**src/rtl/fetch_stage_if.sv**
```systemverilog
// Fetch stage bus bundle: instruction-memory request/response, execute
// redirect, and the valid/ready path into decode.
// master = fetch_stage side, slave = surrounding datapath / memory side.
interface fetch_stage_if;
    logic        imem_req;
    logic [31:0] imem_addr;
    logic        imem_rvalid;
    logic [31:0] imem_rdata;
    logic        redirect_valid;
    logic [31:0] redirect_pc;
    logic        instr_valid;
    logic        instr_ready;
    logic [31:0] instr;
    logic [6:0]  opcode;
    logic [31:0] pc;
    logic        fetch_fault;

    modport master (
        output imem_req, imem_addr,
        input  imem_rvalid, imem_rdata,
        input  redirect_valid, redirect_pc,
        output instr_valid,
        input  instr_ready,
        output instr, opcode, pc, fetch_fault
    );

    modport slave (
        input  imem_req, imem_addr,
        output imem_rvalid, imem_rdata,
        output redirect_valid, redirect_pc,
        input  instr_valid,
        output instr_ready,
        input  instr, opcode, pc, fetch_fault
    );
endinterface

```
**src/rtl/fetch_stage.sv**
```systemverilog
// RV32I instruction fetch stage. Single outstanding imem request, one
// instruction held for decode at a time, PC redirects from execute.
// Optional macro FETCH_MISALIGN_TRAP_EN: a redirect to a non-word-aligned
// target parks the stage in FAULT until reset; without it the low two
// target bits are simply cleared.
module fetch_stage #(
    parameter logic [31:0] RESET_PC = 32'h0000_0000,
    parameter logic [31:0] PC_STEP  = 32'd4
) (
    input  logic          clk,
    input  logic          rst_n,
    fetch_stage_if.master bus
);

`ifdef FETCH_MISALIGN_TRAP_EN
    typedef enum logic [1:0] {IDLE, REQ, HOLD, FAULT} state_t;
`else
    typedef enum logic [1:0] {IDLE, REQ, HOLD} state_t;
`endif

    state_t      state, state_nxt;
    logic [31:0] pc_q;
    logic [31:0] req_addr;
    logic [31:0] req_next;
    logic        flush_pending;
    logic [31:0] instr_q;

    logic        redir_go;
    logic [31:0] redir_tgt;

`ifdef FETCH_MISALIGN_TRAP_EN
    logic        redir_bad;
    assign redir_bad = bus.redirect_valid && (bus.redirect_pc[1:0] != 2'b00);
    assign redir_go  = bus.redirect_valid && !redir_bad;
    assign redir_tgt = bus.redirect_pc;
`else
    assign redir_go  = bus.redirect_valid;
    assign redir_tgt = {bus.redirect_pc[31:2], 2'b00};
`endif

    // State register
    always_ff @(posedge clk or negedge rst_n) begin
        if (!rst_n) state <= IDLE;
        else        state <= state_nxt;
    end

    // Next-state: redirect outranks everything, a response only advances
    // to HOLD when it is neither stale nor overtaken by a same-cycle redirect
    always_comb begin
        state_nxt = state;
        case (state)
            IDLE: state_nxt = REQ;
            REQ:  if (bus.imem_rvalid && !flush_pending && !bus.redirect_valid)
                      state_nxt = HOLD;
            HOLD: if (bus.redirect_valid || bus.instr_ready)
                      state_nxt = REQ;
            default: state_nxt = state;
        endcase
`ifdef FETCH_MISALIGN_TRAP_EN
        if (redir_bad) state_nxt = FAULT;
        if (state == FAULT) state_nxt = FAULT;
`endif
    end

    // Datapath: request address, pending-flush bookkeeping, held instruction
    always_ff @(posedge clk or negedge rst_n) begin
        if (!rst_n) begin
            pc_q          <= RESET_PC;
            req_addr      <= RESET_PC;
            req_next      <= RESET_PC;
            flush_pending <= 1'b0;
            instr_q       <= 32'h0;
        end
`ifdef FETCH_MISALIGN_TRAP_EN
        else if (redir_bad && state != FAULT) begin
            pc_q          <= bus.redirect_pc;
            flush_pending <= 1'b0;
        end
`endif
        else begin
            case (state)
                IDLE: if (redir_go) req_addr <= redir_tgt;
                REQ: begin
                    if (redir_go) begin
                        // Address must stay stable until the response lands,
                        // so a redirect without rvalid is parked in req_next.
                        if (bus.imem_rvalid) begin
                            req_addr      <= redir_tgt;
                            flush_pending <= 1'b0;
                        end else begin
                            req_next      <= redir_tgt;
                            flush_pending <= 1'b1;
                        end
                    end else if (bus.imem_rvalid) begin
                        if (flush_pending) begin
                            req_addr      <= req_next;
                            flush_pending <= 1'b0;
                        end else begin
                            instr_q <= bus.imem_rdata;
                            pc_q    <= req_addr;
                        end
                    end
                end
                HOLD: begin
                    if (redir_go)             req_addr <= redir_tgt;
                    else if (bus.instr_ready) req_addr <= pc_q + PC_STEP;
                end
                default: ;
            endcase
        end
    end

    // Outputs decoded from state
    always_comb begin
        bus.imem_req    = (state == REQ);
        bus.imem_addr   = req_addr;
        bus.instr_valid = (state == HOLD);
        bus.instr       = instr_q;
        bus.opcode      = instr_q[6:0];
        bus.pc          = pc_q;
`ifdef FETCH_MISALIGN_TRAP_EN
        bus.fetch_fault = (state == FAULT);
`else
        bus.fetch_fault = 1'b0;
`endif
    end

endmodule
```
**src/flat_wrapper.sv**
```systemverilog
// flat-port wrapper written by rule: the top's interface ports become plain ports
module fetch_stage_flat 
#(
    parameter logic [31:0] RESET_PC = 32'h0000_0000,
    parameter logic [31:0] PC_STEP  = 32'd4
)
  (clk, rst_n, bus_imem_req, bus_imem_addr, bus_imem_rvalid, bus_imem_rdata, bus_redirect_valid, bus_redirect_pc, bus_instr_valid, bus_instr_ready, bus_instr, bus_opcode, bus_pc, bus_fetch_fault);
  fetch_stage_if bus_i ();
  input  logic clk;
  input  logic rst_n;
  output wire logic [$bits(bus_i.imem_req)-1:0] bus_imem_req;
  output wire logic [$bits(bus_i.imem_addr)-1:0] bus_imem_addr;
  input wire logic [$bits(bus_i.imem_rvalid)-1:0] bus_imem_rvalid;
  input wire logic [$bits(bus_i.imem_rdata)-1:0] bus_imem_rdata;
  input wire logic [$bits(bus_i.redirect_valid)-1:0] bus_redirect_valid;
  input wire logic [$bits(bus_i.redirect_pc)-1:0] bus_redirect_pc;
  output wire logic [$bits(bus_i.instr_valid)-1:0] bus_instr_valid;
  input wire logic [$bits(bus_i.instr_ready)-1:0] bus_instr_ready;
  output wire logic [$bits(bus_i.instr)-1:0] bus_instr;
  output wire logic [$bits(bus_i.opcode)-1:0] bus_opcode;
  output wire logic [$bits(bus_i.pc)-1:0] bus_pc;
  output wire logic [$bits(bus_i.fetch_fault)-1:0] bus_fetch_fault;
  assign bus_imem_req = bus_i.imem_req;
  assign bus_imem_addr = bus_i.imem_addr;
  assign bus_i.imem_rvalid = bus_imem_rvalid;
  assign bus_i.imem_rdata = bus_imem_rdata;
  assign bus_i.redirect_valid = bus_redirect_valid;
  assign bus_i.redirect_pc = bus_redirect_pc;
  assign bus_instr_valid = bus_i.instr_valid;
  assign bus_i.instr_ready = bus_instr_ready;
  assign bus_instr = bus_i.instr;
  assign bus_opcode = bus_i.opcode;
  assign bus_pc = bus_i.pc;
  assign bus_fetch_fault = bus_i.fetch_fault;
  fetch_stage #(.RESET_PC(RESET_PC), .PC_STEP(PC_STEP)) u_core (.clk(clk), .rst_n(rst_n), .bus(bus_i));
endmodule
```
**config.mk**
```make
export PLATFORM = asap7
export DESIGN_NAME = fetch_stage_flat
export DESIGN_NICKNAME = d
export VERILOG_FILES = /design/src/rtl/fetch_stage_if.sv /design/src/rtl/fetch_stage.sv /design/src/flat_wrapper.sv
export SDC_FILE = /design/constraint.sdc
export NUM_CORES = 1
export LEC_CHECK = 0
export BUFFER_PORTS_ARGS = -buffer_cell BUFx2_ASAP7_75t_R
export CAP_MARGIN = 25
export CORE_ASPECT_RATIO = 1.4
export CORE_MARGIN = 1
export CORE_UTILIZATION = 50
export CORNER = BC
export DETAILED_ROUTE_END_ITERATION = 8
export PLACE_DENSITY = 0.8
export SLEW_MARGIN = 5
export SYNTH_ARGS = -nofsm -noshare
export SYNTH_HDL_FRONTEND = slang
export SYNTH_SLANG_ARGS = --single-unit
```
**constraint.sdc**
```tcl
# times in ps, capacitances in fF
create_clock -name clk -period 250 [get_ports clk]
set_input_delay 50 -clock clk [delete_from_list [all_inputs] [get_ports clk]]
set_output_delay 50 -clock clk [all_outputs]
set_load 0.5 [all_outputs]
```
**asap7_excerpts/config.mk**
```make
# From asap7/config.mk (excerpt)
# The design's config.mk overrides what is set with ?=.
export DONT_USE_CELLS          = *x1p*_ASAP7* *xp*_ASAP7*
export DONT_USE_CELLS          += SDF* ICG*
export PLACE_DENSITY ?= 0.60
export MIN_ROUTING_LAYER       ?= M2
export MIN_CLK_ROUTING_LAYER   ?= M4
export MAX_ROUTING_LAYER       ?= M7
```
**asap7_excerpts/tech.lef**
```lef
# From asap7/lef/asap7_tech_1x_201209.lef (excerpt)
LAYER M1
  TYPE ROUTING ;
  DIRECTION VERTICAL ;
  PITCH 0.036 ;
  WIDTH 0.018 ;
END M1
LAYER M2
  TYPE ROUTING ;
  DIRECTION HORIZONTAL ;
  WIDTH 0.018 ;
  PITCH 0.045 0.036 ;
END M2
LAYER M3
  TYPE ROUTING ;
  DIRECTION VERTICAL ;
  PITCH 0.036 ;
  WIDTH 0.018 ;
END M3
LAYER M4
  TYPE ROUTING ;
  DIRECTION HORIZONTAL ;
  PITCH 0.048 ;
  WIDTH 0.024 ;
END M4
LAYER M5
  TYPE ROUTING ;
  DIRECTION VERTICAL ;
  PITCH 0.048 ;
  WIDTH 0.024 ;
END M5
LAYER M6
  TYPE ROUTING ;
  DIRECTION HORIZONTAL ;
  PITCH 0.064 ;
  WIDTH 0.032 ;
END M6
LAYER M7
  TYPE ROUTING ;
  DIRECTION VERTICAL ;
  PITCH 0.064 ;
  WIDTH 0.032 ;
  TYPE ROUTING ;
  DIRECTION VERTICAL ;
END M7
# From asap7/lef/asap7sc7p5t_28_R_1x_220121a.lef (excerpt)
SITE asap7sc7p5t
  CLASS CORE ;
  SIZE 0.054 BY 0.270 ;
END asap7sc7p5t
```
**asap7_excerpts/setRC.tcl**
```tcl
# From asap7/setRC.tcl (excerpt)
# Resistance in kohm and capacitance in fF, per um of wire. Final timing uses extracted values instead.
set_layer_rc -layer M2 -resistance 4.62311E-02 -capacitance 1.84542E-01
set_layer_rc -layer M3 -resistance 3.63251E-02 -capacitance 1.53955E-01
set_layer_rc -layer M4 -resistance 2.03083E-02 -capacitance 1.89434E-01
set_layer_rc -layer M5 -resistance 1.93005E-02 -capacitance 1.71593E-01
set_layer_rc -layer M6 -resistance 1.18619E-02 -capacitance 1.76146E-01
set_layer_rc -layer M7 -resistance 1.25311E-02 -capacitance 1.47030E-01
set_wire_rc -signal -resistance 3.23151E-02 -capacitance 1.73323E-01
set_wire_rc -clock -resistance 5.13971E-02 -capacitance 1.44549E-01
```
**asap7_excerpts/cells.lib**
```liberty
/* An excerpt, not the whole library; the values are those that the flow read. Cells: for some kinds
   of gate, the type with the most total area after synthesis. Some cells of the worst setup path
   after synthesis are included. Delay tables are given for some arcs of that path. All files have
   the units and conditions of the first. Other cells, attributes and tables are omitted. */
/* asap7/lib/NLDM/asap7sc7p5t_AO_RVT_FF_nldm_211120.lib.gz */
library (asap7sc7p5t_AO_RVT_FF_nldm_211120) {
  delay_model : table_lookup;
  capacitive_load_unit (1,ff);
  leakage_power_unit : "1pW";
  time_unit : "1ps";
  voltage_unit : "1V";
  nom_temperature : 0;
  nom_voltage : 0.77;
  operating_conditions (PVT_0P77V_0C) {
    process : 1;
    temperature : 0;
    voltage : 0.77;
  }
  cell (AO21x1_ASAP7_75t_R) {
    area : 0.08748;
    leakage_power () {
      value : 82.0151;
    }
    pin (Y) {
      direction : output;
      function : "(A1 * A2) + (B)";
      max_capacitance : 46.08;
    }
    pin (A1) {
      direction : input;
      capacitance : 0.620008;
    }
    pin (A2) {
      direction : input;
      capacitance : 0.634173;
    }
    pin (B) {
      direction : input;
      capacitance : 0.634463;
    }
  }
}
/* asap7/lib/NLDM/asap7sc7p5t_INVBUF_RVT_FF_nldm_220122.lib.gz */
library (asap7sc7p5t_INVBUF_RVT_FF_nldm_211120) {
  lu_table_template (delay_template_7x7_x1) {
    variable_1 : input_net_transition;
    variable_2 : total_output_net_capacitance;
  }
  cell (BUFx6f_ASAP7_75t_R) {
    area : 0.1458;
    pin (Y) {
      direction : output;
      function : "A";
      max_capacitance : 184.32;
      timing () {
        related_pin : "A";
        timing_sense : positive_unate;
        timing_type : combinational;
        cell_fall (delay_template_7x7_x1) {
          index_1 ("5, 10, 20, 40, 80, 160, 320");
          index_2 ("2.88, 5.76, 11.52, 23.04, 46.08, 92.16, 184.32");
          values ( \
            "11.6621, 13.293, 16.0337, 20.8956, 30.1405, 48.369, 84.7359", \
            "13.3651, 14.9841, 17.745, 22.5971, 31.841, 50.0699, 86.4332", \
            "16.4406, 18.0847, 20.795, 25.6444, 34.9128, 53.1437, 89.5148", \
            "20.8547, 22.59, 25.426, 30.38, 39.6808, 57.9089, 94.2168", \
            "27.0463, 28.9333, 31.9833, 37.1106, 46.4456, 64.7215, 101.006", \
            "35.7222, 37.8226, 41.1084, 46.4533, 55.8543, 74.0139, 110.301", \
            "48.2373, 50.5824, 54.2681, 60.1279, 69.7688, 87.9994, 124.265" \
          );
        }
      }
    }
    pin (A) {
      direction : input;
      capacitance : 1.33316;
    }
  }
  cell (INVx1_ASAP7_75t_R) {
    area : 0.04374;
    leakage_power () {
      value : 32.6162;
    }
    pin (Y) {
      direction : output;
      function : "!A";
      max_capacitance : 46.08;
    }
    pin (A) {
      direction : input;
      capacitance : 0.683716;
    }
  }
}
/* asap7/lib/NLDM/asap7sc7p5t_OA_RVT_FF_nldm_211120.lib.gz */
library (asap7sc7p5t_OA_RVT_FF_nldm_211120) {
  cell (OA21x2_ASAP7_75t_R) {
    area : 0.10206;
    leakage_power () {
      value : 118.393;
    }
    pin (Y) {
      direction : output;
      function : "(A1 * B) + (A2 * B)";
      max_capacitance : 92.16;
    }
    pin (A1) {
      direction : input;
      capacitance : 0.618357;
    }
    pin (A2) {
      direction : input;
      capacitance : 0.64849;
    }
    pin (B) {
      direction : input;
      capacitance : 0.636321;
    }
  }
}
/* asap7/lib/NLDM/asap7sc7p5t_SIMPLE_RVT_FF_nldm_211120.lib.gz */
library (asap7sc7p5t_SIMPLE_RVT_FF_nldm_250407) {
  lu_table_template (delay_template_7x7) {
    variable_1 : input_net_transition;
    variable_2 : total_output_net_capacitance;
  }
  cell (NAND2x1_ASAP7_75t_R) {
    area : 0.08748;
    cell_leakage_power : 73.0228;
    leakage_power () {
      value : 73.0228;
    }
    pin (Y) {
      direction : output;
      function : "(!A) + (!B)";
      max_capacitance : 46.08;
    }
    pin (A) {
      direction : input;
      capacitance : 1.07898;
    }
    pin (B) {
      direction : input;
      capacitance : 1.08055;
    }
  }
  cell (OR3x1_ASAP7_75t_R) {
    area : 0.08748;
    pin (Y) {
      direction : output;
      function : "(A) + (B) + (C)";
      max_capacitance : 46.08;
      timing () {
        related_pin : "C";
        timing_sense : positive_unate;
        timing_type : combinational;
        cell_fall (delay_template_7x7) {
          index_1 ("5, 10, 20, 40, 80, 160, 320");
          index_2 ("0.72, 1.44, 2.88, 5.76, 11.52, 23.04, 46.08");
          values ( \
            "19.7481, 22.3152, 26.5745, 33.9556, 47.627, 74.3527, 127.546", \
            "20.6325, 23.1986, 27.4568, 34.8433, 48.5186, 75.2448, 128.466", \
            "22.3352, 24.8895, 29.1497, 36.5426, 50.231, 76.9363, 130.167", \
            "24.8863, 27.5249, 31.9081, 39.4055, 53.1461, 79.8719, 133.097", \
            "28.8688, 31.6153, 36.1276, 43.787, 57.6517, 84.5071, 137.781", \
            "35.5537, 38.5003, 43.2339, 51.0964, 65.1403, 92.0723, 145.468", \
            "46.9844, 50.262, 55.4162, 63.687, 78.1133, 105.19, 158.615" \
          );
        }
      }
    }
    pin (A) {
      direction : input;
      capacitance : 0.653695;
    }
    pin (B) {
      direction : input;
      capacitance : 0.613187;
    }
    pin (C) {
      direction : input;
      capacitance : 0.646268;
    }
  }
}
/* asap7/lib/NLDM/asap7sc7p5t_SEQ_RVT_FF_nldm_220123.lib */
library (asap7sc7p5t_SEQ_RVT_FF_nldm_220123) {
  cell (DFFASRHQNx1_ASAP7_75t_R) {
    area : 0.37908;
    leakage_power () {
      value : 190.671;
    }
    pin (QN) {
      direction : output;
      function : "IQN";
      max_capacitance : 46.08;
    }
    pin (CLK) {
      direction : input;
      capacitance : 0.503152;
    }
    pin (D) {
      direction : input;
      capacitance : 0.623429;
    }
    pin (RESETN) {
      direction : input;
      capacitance : 0.802909;
    }
    pin (SETN) {
      direction : input;
      capacitance : 1.16446;
    }
    ff (IQN,IQNN) {
      clear : "!SETN";
      clocked_on : "CLK";
      next_state : "!D";
      preset : "!RESETN";
    }
  }
}
```
* Cells and area after synthesis, for the excerpt's cell types
Instances and area:
- DFFASRHQNx1 | count 129, area of all instances 48.901 sq um
- AO21x1 | count 94, area of all instances 8.223 sq um
- INVx1 | count 128, area of all instances 5.599 sq um
- OA21x2 | count 52, area of all instances 5.307 sq um
- NAND2x1 | count 49, area of all instances 4.287 sq um
- OR3x1 | count 28, area of all instances 2.449 sq um
- BUFx6f | count 1, area of all instances 0.146 sq um
- other types (28) | count 256, area of all instances 26.215 sq um
- all cells | count 737, area of all instances 101.127 sq um

* Worst setup path after synthesis, arc by arc
OpenSTA, ideal clock, no wires.
Launch: path kind flip-flop to flip-flop, launch clock arrival 0.0 ps
Arc by arc:
- DFFASRHQNx1 | arc CLK -> QN, edges rise -> fall, input slew 0.0 ps, load 3.69 fF, cell delay 47.9 ps
- OR4x2 | arc A -> Y, edges fall -> fall, input slew 30.7 ps, load 5.56 fF, cell delay 42.7 ps
- OR4x1 | arc B -> Y, edges fall -> fall, input slew 22.9 ps, load 1.33 fF, cell delay 29.8 ps
- BUFx6f | arc A -> Y, edges fall -> fall, input slew 13.3 ps, load 6.44 fF, cell delay 16.3 ps
- OR4x1 | arc C -> Y, edges fall -> fall, input slew 9.0 ps, load 1.00 fF, cell delay 26.8 ps
- OA211x2 | arc B -> Y, edges fall -> fall, input slew 11.4 ps, load 0.65 fF, cell delay 26.0 ps
- OR3x1 | arc C -> Y, edges fall -> fall, input slew 9.2 ps, load 0.43 fF, cell delay 19.5 ps
- OA211x2 | arc B -> Y, edges fall -> fall, input slew 7.1 ps, load 0.62 fF, cell delay 24.6 ps
At the end point: data arrival time 233.7 ps, data required time 244.1 ps, setup slack 10.3 ps

==> flow_summary.ini <==
[outcome]
status = complete, no violations

[clock_network]
cts.clk_slew.worst_paths_ps = 11
cts.sinks = 129
cts_root_buf = BUFx4
insertion_delay_ps = 62
clock_path_buffers = 2
cts_buffers = 17
tritoncts = done
htreeDepth = 4

[synthesis]
synth_cells = 737
yosysWarnings = 1
syn_area_sq_um = 101
synth_top_area_share_pct = 48.4
synth_common_cells = DFFASRHQNx1, INVx1, AO21x1
yosysUniqueCellTypes = 35
yosysTopAreaCell = DFFASRHQNx1
avgSynthCellArea_sq_um = 0.137
synthArstFlopShare_pct = 100
ys.flop_type = DFFASRHQNx1
ys_ff_latch = 129
synth.most_common_cell = DFFASRHQNx1
yosys-top-cells-area = DFFASRHQNx1, AO21x1, INVx1
yosysSeqAreaShare_pct = 48.4

[timing]
timing.hold.ws_ps = 1.47
fmax_mhz = 4140
relSlewSlack_pct = 65.5
rsz0062_at_grt = no
maxSlewViolCount = 0
finClkSkew_ps = 4.33
finalCritPeriodShare_pct = 96.6
fin_crit_ps = 241
finalHoldViolCount = 0
worst_slew_pin_slew_ps = 110
final-setup-viol-count = 0

[placement]
hpwl_mm = 1.78
place_area_sq_um = 123
dp.cells = 1149
gp_congestion = 0.577
portBuffers = 171

[grt]
gr-max-usage-layer = M2
grt_pass1_vias = 7293
track_usage_pct = 10.9
grt_util_m4_pct = 3.18
overflow = 0
grt_use_m2_pct = 23.8
grt_pass1_wl_mm = 3.68
grt_max_degree = 52
use_m3_pct = 22.4

[worst_setup_path]
crit_fanout = 7
timing.rr.start = u_core.bus.pc[4]$_DFFE_PN0P_
r2r_setup_slack_ps = 9
worst-setup-path-type = register to register
cp-start-kind = register
rr_worst_depth = 6
rr_endpoint = u_core.bus.imem_addr[25]$_DFFE_PN0P_
cp_data_required_time_ps = 305
arrival_ps = 296
critPathCaptureType = register

[hold_path]
hp-class = primary input to asynchronous set/reset pin

[floorplan]
ios = 175
fp.coreArea_sq_um = 201
fp.dieH_um = 18.8
fp.dieW_um = 14.0
start_util_pct = 50.4
die-area_sq_um = 264
rows = 62

[route]
wl_per_cell_um = 1.98
drt_iter0_markers = 192
post-route-drc-count = 0
wl_mm = 2.37
via_per_inst = 6.70
ant_nets = 0
vias = 8001
dr.pass1.iters = 4

[pwr]
combPwrFrac_pct = 38.9
power.share.clock_pct = 21.4
power_leakage_uw = 0.0650
seqPwrFrac_pct = 39.7
max-vdd-ir-drop_uv = 10300
p_per_area_nw_per_um2 = 30000
p_int_uw = 2650
switching_share_pct = 31.6
p_switching_uw = 1230

[cells_and_area]
nFillCells = 1104
drive_above_1_share_pct = 37.3
antennaDiodeCount = 0
fin_area_sq_um = 129
utilization_pct = 64.5
nNetsFinal = 1130
layoutNonFillerInstCount = 1195
syn2layout_area_growth_pct = 28.0

[job]
cap_violations = 0
[power groups by stage]
stage	clock network [uW]	logic, uW	registers [uW]
2_1_floorplan	0	966	1540
3_3_place_gp	0	1480	1550
3_5_place_dp	0	1490	1550
4_1_cts	839	1510	1540
5_1_grt	865	1580	1560
6_report	832	1510	1540
[placed cells by master (no fill, tap or decap), types with 12 or more instances in the layout]
master and count:
AO21x1 94, OA21x2 52, BUFx3 43, OAI21x1 12
INVx1 126, AND2x2 41, BUFx2 185, BUFx10 16
TIEHIx1 129, NAND2x1 47, DFFASRHQNx1 129, NOR2x1 31
OR4x1 15, OR3x1 28, AO221x1 18
[worst max path at each step]
stage                                           end                          from
3_3_place_gp   u_core.bus.imem_addr[25]$_DFFE_PN0P_  u_core.bus.pc[4]$_DFFE_PN0P_
5_1_grt                                bus_imem_req   u_core.state[1]$_DFFE_PN0P_
3_5_place_dp   u_core.bus.imem_addr[25]$_DFFE_PN0P_  u_core.bus.pc[4]$_DFFE_PN0P_
2_1_floorplan  u_core.bus.imem_addr[25]$_DFFE_PN0P_  u_core.bus.pc[2]$_DFFE_PN0P_
4_1_cts                                bus_imem_req   u_core.state[1]$_DFFE_PN0P_
6_report       u_core.bus.imem_addr[25]$_DFFE_PN0P_  u_core.bus.pc[4]$_DFFE_PN0P_
[routing by layer]
layer / routed length (um) / share of wire [%]
M4: 277 / 12
M5: 105 / 4.4
M6: 0 / 0
M2: 780 / 33
M3: 1210 / 51
M7: 0 / 0
[per-stage QoR]
| step | setup WS [ps] | total power (uW) | setup TNS (ps) |
|---|---|---|---|
| floorplan | 10.3 | 2510 | 0 |
| global placement | 16.0 | 3030 | 0 |
| detailed placement | 14.0 | 3050 | 0 |
| CTS | -2.86 | 3880 | -2.86 |
| global route | 2.63 | 4010 | 0 |
| finish | 8.61 | 3880 | 0 |
[logic make-up after synthesis]
family                    count (synthesis)  synth area share [%]
AOI/OAI and AO/OA                       224                  23.7
xor gates and xnor gates                  8                  1.28
other                                     2                0.0865
and+or+nand+nor                         191                  17.0
buffers and inverters                   183                  9.56
DFF                                     129                  48.4
[flip-flops by register name (all words and copies together) (netlist names)]
name	count
u_core.bus.instr	32
u_core.req_next	30
u_core.bus.imem_addr	32
u_core.flush_pending	1
u_core.state	2
u_core.bus.pc	32
[repair_timing]
action | CTS | global route
setup buffers | 2 | 3
hold endpoints to repair | 2 | 10
pin swaps | 0 | 1
cloned | 0 | 0
hold buffers | 2 | 10
setup endpoints to repair | 2 | 2
resized for setup | 3 | 1
[cell type report]
| cell class | instances | area (sq um) | area share [%] |
|---|---|---|---|
| tie cells | 130 | 5.69 | 4.39 |
| clock inverters | 3 | 0.233 | 0.180 |
| repair buffers | 230 | 17.8 | 13.7 |
| clock buffers | 26 | 4.81 | 3.72 |
| flip-flops and latches | 129 | 48.9 | 37.8 |
| inverters | 130 | 5.74 | 4.44 |
| multi-input cells | 423 | 42.7 | 33.0 |
| well taps | 124 | 3.62 | 2.79 |
[critical path: stages, from the launching register on]
cell,delay (ps)
DFFASRHQNx1,45
OR4x2,38
OR4x1,43
OR4x1,34
OA211x2,28
OR3x1,20
OA211x2,25
Power figures use the tool's default switching activity.
